==> config.mk <==
export PLATFORM = ihp-sg13g2
export DESIGN_NAME = rom_rr_arbiter
export DESIGN_NICKNAME = d
export VERILOG_FILES = /design/src/rtl/rom_rr_arbiter.sv
export SDC_FILE = /design/constraint.sdc
export NUM_CORES = 1
export LEC_CHECK = 0
export BUFFER_PORTS_ARGS = -buffer_cell sg13g2_buf_4
export CORE_MARGIN = 22
export CORE_UTILIZATION = 49
export CTS_BUF_LIST = sg13g2_buf_8
export CTS_CLUSTER_SIZE = 7
export DETAILED_ROUTE_END_ITERATION = 7
export PLACE_DENSITY = 0.82
export SYNTH_ARGS = -nofsm -noshare
export SYNTH_HDL_FRONTEND = slang
export SYNTH_SLANG_ARGS = --single-unit
==> constraint.sdc <==
create_clock -name clk -period 1.5 [get_ports clk]
set_clock_uncertainty 0.05 [all_clocks]
set_input_delay 0.075 -clock clk [delete_from_list [all_inputs] [get_ports clk]]
set_output_delay 0.075 -clock clk [all_outputs]
set_load 0.1 [all_outputs]
==> src/rtl/rom_rr_arbiter.sv <==
// Two-requester round-robin burst reader in front of a 1-cycle-latency ROM.
//
// Handshake: a requester raises reqX as a level, with addrX/lenX stable,
// and holds it until it sees gntX. The grant is a one-cycle pulse. Read
// data comes back as rd_validX beats, one per ROM word, and doneX marks
// the final beat. Requests are sampled only while the block is idle.
//
// Timeline for a burst of len+1 words:
//   cycle 0        IDLE, req seen
//   cycle 1        gnt pulse, first ISSUE cycle (rom_ena=1, rom_addr=start)
//   cycles 1..len+1  ISSUE, one ROM read per cycle
//   cycles 2..len+2  rd_valid beats (ROM data arrives one cycle after issue)
//   cycle len+2    DRAIN, done pulse with the last beat
//   cycle len+3    IDLE again, next grant may be issued
module rom_rr_arbiter (
    input  logic       clk,
    input  logic       rst,
    input  logic       req0,
    input  logic       req1,
    input  logic [3:0] addr0,
    input  logic [3:0] addr1,
    input  logic [3:0] len0,
    input  logic [3:0] len1,
    output logic       gnt0,
    output logic       gnt1,
    output logic       busy,
    output logic [6:0] rd_data,
    output logic [3:0] rd_addr,
    output logic       rd_valid0,
    output logic       rd_valid1,
    output logic       done0,
    output logic       done1,
    output logic [3:0] rom_addr,
    output logic       rom_ena,
    input  logic [6:0] rom_data,
    input  logic [3:0] rom_addr_in
);

    typedef enum logic [1:0] {
        S_IDLE  = 2'd0,
        S_ISSUE = 2'd1,
        S_DRAIN = 2'd2
    } state_e;

    state_e     state_q, state_d;
    logic       owner_q, owner_d;     // requester currently being served
    logic       last_q, last_d;       // requester served most recently
    logic [3:0] cnt_q, cnt_d;         // words still to issue after the current one
    logic [3:0] rom_addr_q, rom_addr_d;
    logic       rom_ena_q, rom_ena_d;
    logic       gnt0_q, gnt0_d;
    logic       gnt1_q, gnt1_d;
    logic       rd_valid0_q, rd_valid1_q;
    logic       pick1;

    // Round-robin choice: a lone requester wins; on a tie the one not
    // served last wins.
    always_comb begin
        pick1 = req1 & (~req0 | ~last_q);
    end

    // Next-state logic: arbitration in IDLE, address walk in ISSUE.
    always_comb begin
        state_d    = state_q;
        owner_d    = owner_q;
        last_d     = last_q;
        cnt_d      = cnt_q;
        rom_addr_d = rom_addr_q;
        rom_ena_d  = 1'b0;
        gnt0_d     = 1'b0;
        gnt1_d     = 1'b0;
        case (state_q)
            S_IDLE: begin
                if (req0 || req1) begin
                    state_d    = S_ISSUE;
                    owner_d    = pick1;
                    last_d     = pick1;
                    gnt0_d     = ~pick1;
                    gnt1_d     = pick1;
                    cnt_d      = pick1 ? len1 : len0;
                    rom_addr_d = pick1 ? addr1 : addr0;
                    rom_ena_d  = 1'b1;
                end
            end
            S_ISSUE: begin
                if (cnt_q == 4'd0) begin
                    // Last word already on the ROM port; rom_addr holds.
                    state_d = S_DRAIN;
                end else begin
                    cnt_d      = cnt_q - 4'd1;
                    rom_addr_d = rom_addr_q + 4'd1;
                    rom_ena_d  = 1'b1;
                end
            end
            S_DRAIN: begin
                state_d = S_IDLE;
            end
            default: begin
                state_d = S_IDLE;
            end
        endcase
    end

    // State and ROM-port registers; reset wins from any state.
    always_ff @(posedge clk) begin
        if (rst) begin
            state_q    <= S_IDLE;
            owner_q    <= 1'b0;
            last_q     <= 1'b1;
            cnt_q      <= 4'd0;
            rom_addr_q <= 4'd0;
            rom_ena_q  <= 1'b0;
            gnt0_q     <= 1'b0;
            gnt1_q     <= 1'b0;
        end else begin
            state_q    <= state_d;
            owner_q    <= owner_d;
            last_q     <= last_d;
            cnt_q      <= cnt_d;
            rom_addr_q <= rom_addr_d;
            rom_ena_q  <= rom_ena_d;
            gnt0_q     <= gnt0_d;
            gnt1_q     <= gnt1_d;
        end
    end

    // Read-valid pipeline: mirrors a ROM read issued in the previous cycle.
    always_ff @(posedge clk) begin
        if (rst) begin
            rd_valid0_q <= 1'b0;
            rd_valid1_q <= 1'b0;
        end else begin
            rd_valid0_q <= rom_ena_q & ~owner_q;
            rd_valid1_q <= rom_ena_q & owner_q;
        end
    end

    // Output mapping; done coincides with the last beat, which lands in DRAIN.
    always_comb begin
        gnt0      = gnt0_q;
        gnt1      = gnt1_q;
        busy      = (state_q != S_IDLE);
        rom_addr  = rom_addr_q;
        rom_ena   = rom_ena_q;
        rd_valid0 = rd_valid0_q;
        rd_valid1 = rd_valid1_q;
        rd_data   = rom_data;
        rd_addr   = rom_addr_in;
        done0     = (state_q == S_DRAIN) & ~owner_q;
        done1     = (state_q == S_DRAIN) & owner_q;
    end

endmodule
==> results of run 1 <==
-- synth_stat cells (3+ instances only) --
| library cell | count |
|---|---|
| nor2_1 | 4 |
| nand2_1 | 6 |
| and2_1 | 4 |
| dfrbpq_1 | 17 |
| buf_1 | 14 |
| nand2b_1 | 4 |
| nor3_1 | 10 |
| o21ai_1 | 8 |
| and3_1 | 3 |
| a21o_1 | 4 |
| inv_1 | 15 |
| nand3_1 | 9 |
| a21oi_1 | 7 |
| a221oi_1 | 6 |
-- worst paths after layout --
kind / from / end / slack, ns / depth (start not counted)
worst max register to register: cnt_q[0]$_SDFFE_PP0P_ / rom_addr[0]$_SDFFE_PP0P_ / 0.26 / 4
worst max-delay path: cnt_q[0]$_SDFFE_PP0P_ / rom_addr[0]$_SDFFE_PP0P_ / 0.26 / 4
worst min-delay path: rst / rd_valid1$_SDFF_PP0_ / 0.04 / 2
worst min register to register: rom_ena$_SDFF_PP0_ / rd_valid1$_SDFF_PP0_ / 0.24 / 2
-- registers in the layout, summed over array words and instances (netlist names) --
register,flops
rom_addr,4
last_q,1
owner_q,1
rd_valid0,1
rd_valid1,1
gnt0,1
gnt1,1
rom_ena,1
cnt_q,4
state_q,2
-- through the flow --
stage               setup slack (ns)  instance area (um^2)  instances   util  power (uW)
floorplan                      0.187                  2030        149      -        1150
global placement               0.373                  2400        169  0.635        1210
detailed placement             0.298                  2400        169  0.635        1230
CTS                            0.270                  2530        177  0.670        1620
global route                   0.221                  2530        177  0.670        1680
finish                         0.263                  2530        177  0.670        1610
-- logic make-up after synthesis --
logic type / after synthesis / synth area share
simple gates: 54 / 0.272
other cells: 1 / 0.00378
flops: 17 / 0.434
buf+inv: 31 / 0.108
compound gates: 28 / 0.162
mux: 2 / 0.0199
-- cells in the final DEF, fill, tap and decap left out --
cell type	Yosys	routed
a21o_1	4	4
a21oi_1	7	7
a21oi_2	1	1
a221oi_1	6	6
a22oi_1	2	2
and2_1	4	4
and3_1	3	3
and4_1	2	2
buf_1	14	5
buf_4	1	31
buf_8	0	5
dfrbpq_1	17	17
inv_1	15	18
mux2_1	1	1
mux2_2	1	1
nand2_1	6	6
nand2b_1	4	4
nand3_1	9	9
nand4_1	1	1
nor2_1	4	4
nor2_2	1	1
nor2b_1	2	2
nor2b_2	1	1
nor3_1	10	10
nor4_1	2	2
o21ai_1	8	8
or2_2	2	2
or3_1	1	1
or4_1	2	2
tiehi	1	17
-- power groups by stage --
stage               Sequential, uW  Clock, uW  Combinational [uW]
detailed placement             757          0                 471
global placement               754          0                 459
finish                         753        381                 473
global route                   759        411                 509
CTS                            752        391                 474
floorplan                      862          0                 287
-- layer usage --
layer   up-vias  track usage  wire, um
Metal1      539            -         -
Metal5        -            0         6
Metal2      448        0.143      2030
Metal3       62       0.0878      1860
Metal4        2      0.00847       321
-- layout make-up --
cell class | instances | area (um^2) | area share
multi-input combinational | 84 | 871 | 0.344
timing repair buffer | 36 | 486 | 0.192
clock inverter | 3 | 16.3 | 0.00646
inverter | 15 | 81.6 | 0.0323
tie | 17 | 123 | 0.0488
clock buffer | 5 | 118 | 0.0466
sequential | 17 | 833 | 0.329
==> reports/results.ini, run 1 <==
[power]
p_seq_frac=0.469
powerDensity_mw_per_mm2=636
p_switching_uw=484
intPower_uw=1120
peakVddDrop_uv=6860
pwr-share-clk=0.237
p_leak_uw=0.0936
combPwrFrac=0.294
p_sw_frac=0.301

[detailed_routing]
postRouteAntennaNets=0
wl_per_cell_um=23.8
drc_errors=0
num_vias=1051
dr.pass1.iters=4
via_per_inst=5.94
drtIter0Drc=72
routed_wl_um=4220

[final_layout]
syn_to_final_growth_pct=31.9
layout-drive-gt1-share=0.237
nets=207
nFillCells=198
num_antenna_cells=0

[clock_tree]
path_clk_slew_ns=0.03
clock_latency_ns=0.14
cts_hold_buf=0
cts_setup_buffers=0
cts_tree=built
numCtsBuffers=5
cts.repair.resized=0
cts.sink_count=17
clockRootBuffer=buf_8
cts_buffer_depth=2
cts.htree.levels=2

[placed_design]
io_buffer_count=31
routabilityCongestion=0.545
hpwl_um=3440

[timing]
finalHoldViolations=0
setup_tns_ns=0
worst_slew_pin_slew_ns=0.332
max-slew-margin-rel=0.868
maxSlewViolCount=0
whs_ns=0.0397
rsz0062_at_grt=false
drv_fanout=0
min_period_over_period=0.824
setup_viol=0
fin_crit_ns=1.24
fmax_mhz=809

[synth]
syn_inst=133
ys_ff_latch=17
synth_top_cell_by_area=dfrbpq_1
ys_top_cells_by_area=dfrbpq_1, buf_1, nor3_1, a221oi_1, inv_1
synth.avg_cell_area_um2=14.4
ys_warn_count=1
netlist_area_mm2=0.00192
synth_flop_cell=dfrbpq_1
ys_seq_area_frac=0.434
synth_cell_types=30
synth_top_cell_area_share=0.434

[run]
cap_viol_max_count=0

[setup_path]
worstSetupPathType=reg -> reg
arrival_ns=1.20
start_kind=flop
crit_path_max_incr_delay_ns=0.29
crit_chain=or4_1, a22oi_1, mux2_2, a21oi_2
critPathBufInv=0
cp.required_ns=1.46
critPathMaxFanout=8
worstSetupEndpointType=flop
cp_top_family=compound AO/OA/AOI/OAI gates
crit_slowest_cell=a22oi_1

[floorplanning]
die_area_mm2=0.0114
die_w_um=107
fp.dieH_um=107
tapCellCount=0
initial_utilization=0.508
core_area_mm2=0.00377
rows=16
io_pins=54

[hold_path]
hp-class=in -> reg

[run_status]
status=finished, final reports clean

[grt]
antenna_found_initial=0
grt_pass1_wl_um=6860
grt_start_max_net_pins=9
grt_pass1_vias=1100
overflow=0
grt_usage=0.0576

Note: power is estimated with default switching activity, not from simulation.
==> inputs of run 2 (changes only) <==
Clock period 1.5 ns to 1.17 ns, I/O delays scaled along.
==> reports/results.ini, run 2 (synthesis gave the netlist of run 1 again) <==
[run_status]
status=finished, final reports clean

[grt]
overflow=0  ; unchanged
grt_pass1_vias=1087  ; -1.2%
antenna_found_initial=0  ; unchanged
grt_start_max_net_pins=9  ; unchanged
grt_usage=0.0568  ; -0.000759
grt_pass1_wl_um=6690  ; -2.5%

[placed_design]
routabilityCongestion=0.554  ; +1.7%
place_ws_ns=0.0396  ; -0.258 ns
dp_cells=175  ; +3.6%
io_buffer_count=31  ; unchanged
hpwl_um=3500  ; +1.8%

[floorplanning]
rows=16  ; unchanged
die_w_um=107  ; unchanged
die_area_mm2=0.0114  ; unchanged
fp.dieH_um=107  ; unchanged
core_area_mm2=0.00377  ; unchanged
io_pins=54  ; unchanged
initial_utilization=0.508  ; unchanged
tapCellCount=0  ; unchanged

[final_layout]
nets=216  ; +4.3%
num_antenna_cells=0  ; unchanged
layout-drive-gt1-share=0.231  ; -0.00611
syn_to_final_growth_pct=35.4
final_cells=186  ; +5.1%
nFillCells=194  ; -2.0%
final_cell_mix=buf_4, inv_1, tiehi, dfrbpq_1, buf_1
layout_commonest_cell=buf_4

[detailed_routing]
postRouteAntennaNets=0  ; unchanged
num_vias=1051  ; unchanged
routed_wl_um=4310  ; +2.1%
drtIter0Drc=69  ; -4.2%
dr.pass1.iters=4  ; unchanged
via_per_inst=5.65  ; -4.8%
wl_per_cell_um=23.2  ; -2.8%
drc_errors=0  ; unchanged

[setup_path]
cp.required_ns=1.13  ; -0.33 ns
startpoint=state_q[1]$_SDFFE_PP0P_
worstSetupPathType=reg -> reg
regToRegSetupSlack_ns=0.06  ; -0.20 ns
r2r_end=rom_addr[0]$_SDFFE_PP0P_
r2r-start=state_q[1]$_SDFFE_PP0P_
critPathMaxFanout=6  ; -2
worstSetupEndpoint=rom_addr[0]$_SDFFE_PP0P_
arrival_ns=1.07  ; -0.13 ns
worstSetupEndpointType=flop
start_kind=flop
reg2reg_depth=5  ; +1

[clock_tree]
cts_buffer_depth=2  ; unchanged
clockRootBuffer=buf_8
cts_tree=built
path_clk_slew_ns=0.03  ; about the same
cts.sink_count=17  ; unchanged
cts.htree.levels=2  ; unchanged
clock_latency_ns=0.14  ; about the same
numCtsBuffers=5  ; unchanged

[timing]
setup_slack_ns=0.0595  ; -0.204 ns
whs_ns=0.0219  ; -0.0178 ns
setup_viol=0  ; unchanged
fin_crit_ns=1.11  ; -0.126 ns
fmax_mhz=900  ; +11%
worst_slew_pin_slew_ns=0.239  ; -0.0927 ns
max-slew-margin-rel=0.905  ; +0.0370
maxSlewViolCount=0  ; unchanged
drv_fanout=0  ; unchanged
finalHoldViolations=0  ; unchanged
min_period_over_period=0.949  ; +0.125

[hold_path]
hold_start=rst
hp-class=in -> reg

[power]
p_leak_uw=0.0903  ; -3.5%
peakVddDrop_uv=4670  ; -32%
powerDensity_mw_per_mm2=803  ; +26%

[run]
cap_viol_max_count=0  ; unchanged

==> run 2: cell types whose count changed in the layout (fill, tap and decap cells not counted) <==
cell / delta
dfrbpq_2: +1
buf_1: +9
dfrbpq_1: -1
==> run 2: layout make-up <==
type / count / area (um^2) / share of cell area
Clock buffer: 5 / 118 / 0.0454
Clock inverter: 3 / 16.3 / 0.00629
Inverter: 15 / 81.6 / 0.0314
Multi-Input combinational cell: 84 / 871 / 0.335
Sequential cell: 17 / 835 / 0.321
Tie cell: 17 / 123 / 0.0475
Timing Repair Buffer: 45 / 552 / 0.212
==> run 2: routing by layer <==
layer	vias up	global-route usage	routed length (um)
Metal2	470	0.149	2290
Metal5	-	0	0
Metal1	557	-	-
Metal4	0	0.00267	79
Metal3	24	0.0849	1940
==> run 2: through the flow <==
step | area [um^2] | utilization | total power, uW | setup TNS [ns]
2_1_floorplan | 2030 | - | 1470 | -0.253
6_report | 2600 | 0.688 | 2090 | 0
4_1_cts | 2570 | 0.682 | 2080 | 0
3_3_place_gp | 2440 | 0.646 | 1570 | 0
5_1_grt | 2600 | 0.688 | 2170 | -0.0374
3_5_place_dp | 2440 | 0.646 | 1590 | 0
==> run 2: where the power goes <==
| group | switching [uW] | internal (uW) |
|---|---|---|
| Clock | 166 | 322 |
| Sequential | 53.2 | 908 |
| Combinational | 406 | 230 |
| Total | 626 | 1460 |
==> run 2: how the worst min path moves through the flow <==
stage / depth (start not counted) / slack [ns] / end
global placement: 0 / 0.07 / rd_data[3]
detailed placement: 0 / 0.07 / rd_data[3]
floorplan: 2 / 0.14 / last_q$_SDFFE_PP1P_
global route: 2 / 0.02 / rd_valid1$_SDFF_PP0_
CTS: 2 / 0.02 / rd_valid1$_SDFF_PP0_
finish: 2 / 0.02 / rd_valid1$_SDFF_PP0_
==> run 2: repair_timing <==
item	CTS	global route
setup buffers	0	3
hold endpoints to repair	0	0
gates resized for setup	0	1
setup endpoints to repair	0	7
hold buffers	0	0
==> run 2: worst max-delay path: stages (launching register included) <==
cell and delay [ns]:
dfrbpq_1 0.21, nor2_2 0.12, a22oi_1 0.18, buf_1 0.13, or4_1 0.22, a21oi_2 0.08
==> inputs of run 3 (changes only) <==
Settings changed: CTS_BUF_LIST sg13g2_buf_8 to sg13g2_buf_2.
==> reports/results.ini, run 3 (synthesis gave the netlist of run 1 again) <==
[final_layout]
syn_to_final_growth_pct=32.6
nets=216  ; unchanged
nFillCells=200  ; +3.1%
num_antenna_cells=0  ; unchanged
layout-drive-gt1-share=0.247  ; +0.0161
final_cells=186  ; unchanged
final_cell_mix=buf_4, inv_1, tiehi, dfrbpq_1, buf_1
layout_commonest_cell=buf_4
finish.utilization=0.674  ; -0.0139

[setup_path]
worstSetupEndpointType=flop
worstSetupPathType=reg -> reg
cp.required_ns=1.20  ; +0.07 ns
critPathMaxFanout=6  ; unchanged
arrival_ns=1.13  ; +0.06 ns
start_kind=flop

[floorplanning]
io_pins=54  ; unchanged
rows=16  ; unchanged
fp.dieH_um=107  ; unchanged
core_area_mm2=0.00377  ; unchanged
tapCellCount=0  ; unchanged
die_area_mm2=0.0114  ; unchanged
die_w_um=107  ; unchanged
initial_utilization=0.508  ; unchanged

[timing]
maxSlewViolCount=0  ; unchanged
finalHoldViolations=0  ; unchanged
min_period_over_period=0.937  ; -0.0118
fin_crit_ns=1.10  ; -0.0138 ns
setup_viol=0  ; unchanged
max-slew-margin-rel=0.912  ; +0.00724
fmax_mhz=912  ; +1.3%
rsz0062_at_grt=false
drv_fanout=0  ; unchanged
worst_slew_pin_slew_ns=0.221  ; -0.0181 ns

[power]
p_leak_uw=0.0915  ; +1.3%
pwr-share-clk=0.126  ; -0.108
intPower_uw=1230  ; -16%
power.total_uw=1820  ; -13%
combPwrFrac=0.350  ; +0.045
p_switching_uw=594  ; -5.0%
powerDensity_mw_per_mm2=716  ; -11%
peakVddDrop_uv=8340  ; +79%
p_sw_frac=0.326  ; +0.0261
p_seq_frac=0.524  ; +0.063

[detailed_routing]
dr.pass1.iters=4  ; unchanged
drtIter0Drc=77  ; +12%
drc_errors=0  ; unchanged
wl_per_cell_um=23.0  ; -0.58%
num_vias=1036  ; -1.4%
postRouteAntennaNets=0  ; unchanged
routed_wl_um=4290  ; -0.58%
via_per_inst=5.57  ; -1.4%

[clock_tree]
numCtsBuffers=5  ; unchanged
path_clk_slew_ns=0.07  ; +0.04 ns
clockRootBuffer=buf_2
cts.htree.levels=2  ; unchanged
clock_latency_ns=0.20  ; +0.06 ns
cts.sink_count=17  ; unchanged
cts_tree=built
cts_buffer_depth=2  ; unchanged

[grt]
grt_start_max_net_pins=9  ; unchanged
antenna_found_initial=0  ; unchanged
grt_pass1_wl_um=6690  ; unchanged
grt_usage=0.0572  ; +0.000379
grt_pass1_vias=1076  ; -1.0%
overflow=0  ; unchanged

[placed_design]
hpwl_um=3500  ; unchanged
io_buffer_count=31  ; unchanged
routabilityCongestion=0.554  ; unchanged
dp_cells=175  ; unchanged

[hold_path]
hp-class=in -> out

[run]
cap_viol_max_count=0  ; unchanged

[run_status]
status=finished, final reports clean

[run 3: metal layers]
metal   vias up  routed length, um  part of all wire  GRT usage
Metal5        -                  0                 0          0
Metal4        0                107             0.025    0.00267
Metal3       31               1930              0.45     0.0859
Metal2      451               2250              0.52      0.149
Metal1      554                  -                 -          -
[run 3: final cells by class]
class,count,area [um^2],share of cell area
clock inverter,3,16.3,0.00642
timing repair buffer,45,562,0.221
sequential,17,835,0.328
inverter,15,81.6,0.0321
multi-input combinational,84,880,0.346
tie,17,123,0.0485
clock buffer,5,45.4,0.0178
[run 3: metrics by stage]
stage / hold WS [ns] / setup WS (ns) / instance area, um^2 / setup TNS, ns
6_report: 0.0671 / 0.0733 / 2540 / 0
3_3_place_gp: 0.0674 / 0.0561 / 2440 / 0
4_1_cts: 0.0621 / 0.0249 / 2520 / 0
2_1_floorplan: 0.136 / -0.127 / 2030 / -0.253
5_1_grt: 0.0595 / 0.00560 / 2540 / 0
3_5_place_dp: 0.0674 / 0.0396 / 2440 / 0
[run 3: path summary, 6_finish.rpt]
kind / from / end / slack [ns] / depth (start not counted)
worst min-delay path: rom_data[3] / rd_data[3] / 0.07 / 0
worst max register to register: state_q[0]$_SDFFE_PP0P_ / rom_addr[0]$_SDFFE_PP0P_ / 0.07 / 5
worst min register to register: rom_ena$_SDFF_PP0_ / rd_valid1$_SDFF_PP0_ / 0.24 / 2
worst max-delay path: state_q[0]$_SDFFE_PP0P_ / rom_addr[0]$_SDFFE_PP0P_ / 0.07 / 5
[run 3: what timing repair did]
action                                 CTS  global route
setup buffers                            0             2
setup endpoints to repair                0             7
resized for setup                        0             3
endpoints found under the hold margin    2             0
hold buffers                             1             0
[run 3: power groups by stage]
| stage | Clock [uW] | Combinational [uW] | Sequential [uW] |
|---|---|---|---|
| 2_1_floorplan | 0 | 369 | 1100 |
| 3_3_place_gp | 0 | 611 | 961 |
| 3_5_place_dp | 0 | 621 | 966 |
| 4_1_cts | 240 | 625 | 952 |
| 5_1_grt | 258 | 684 | 962 |
| 6_report | 230 | 638 | 954 |
[run 3: worst max-delay path: stages (launching register included)]
cell and delay, ns:
dfrbpq_2 0.23, nor2_2 0.14, a22oi_1 0.14, buf_2 0.12, or4_1 0.22, a21oi_2 0.08
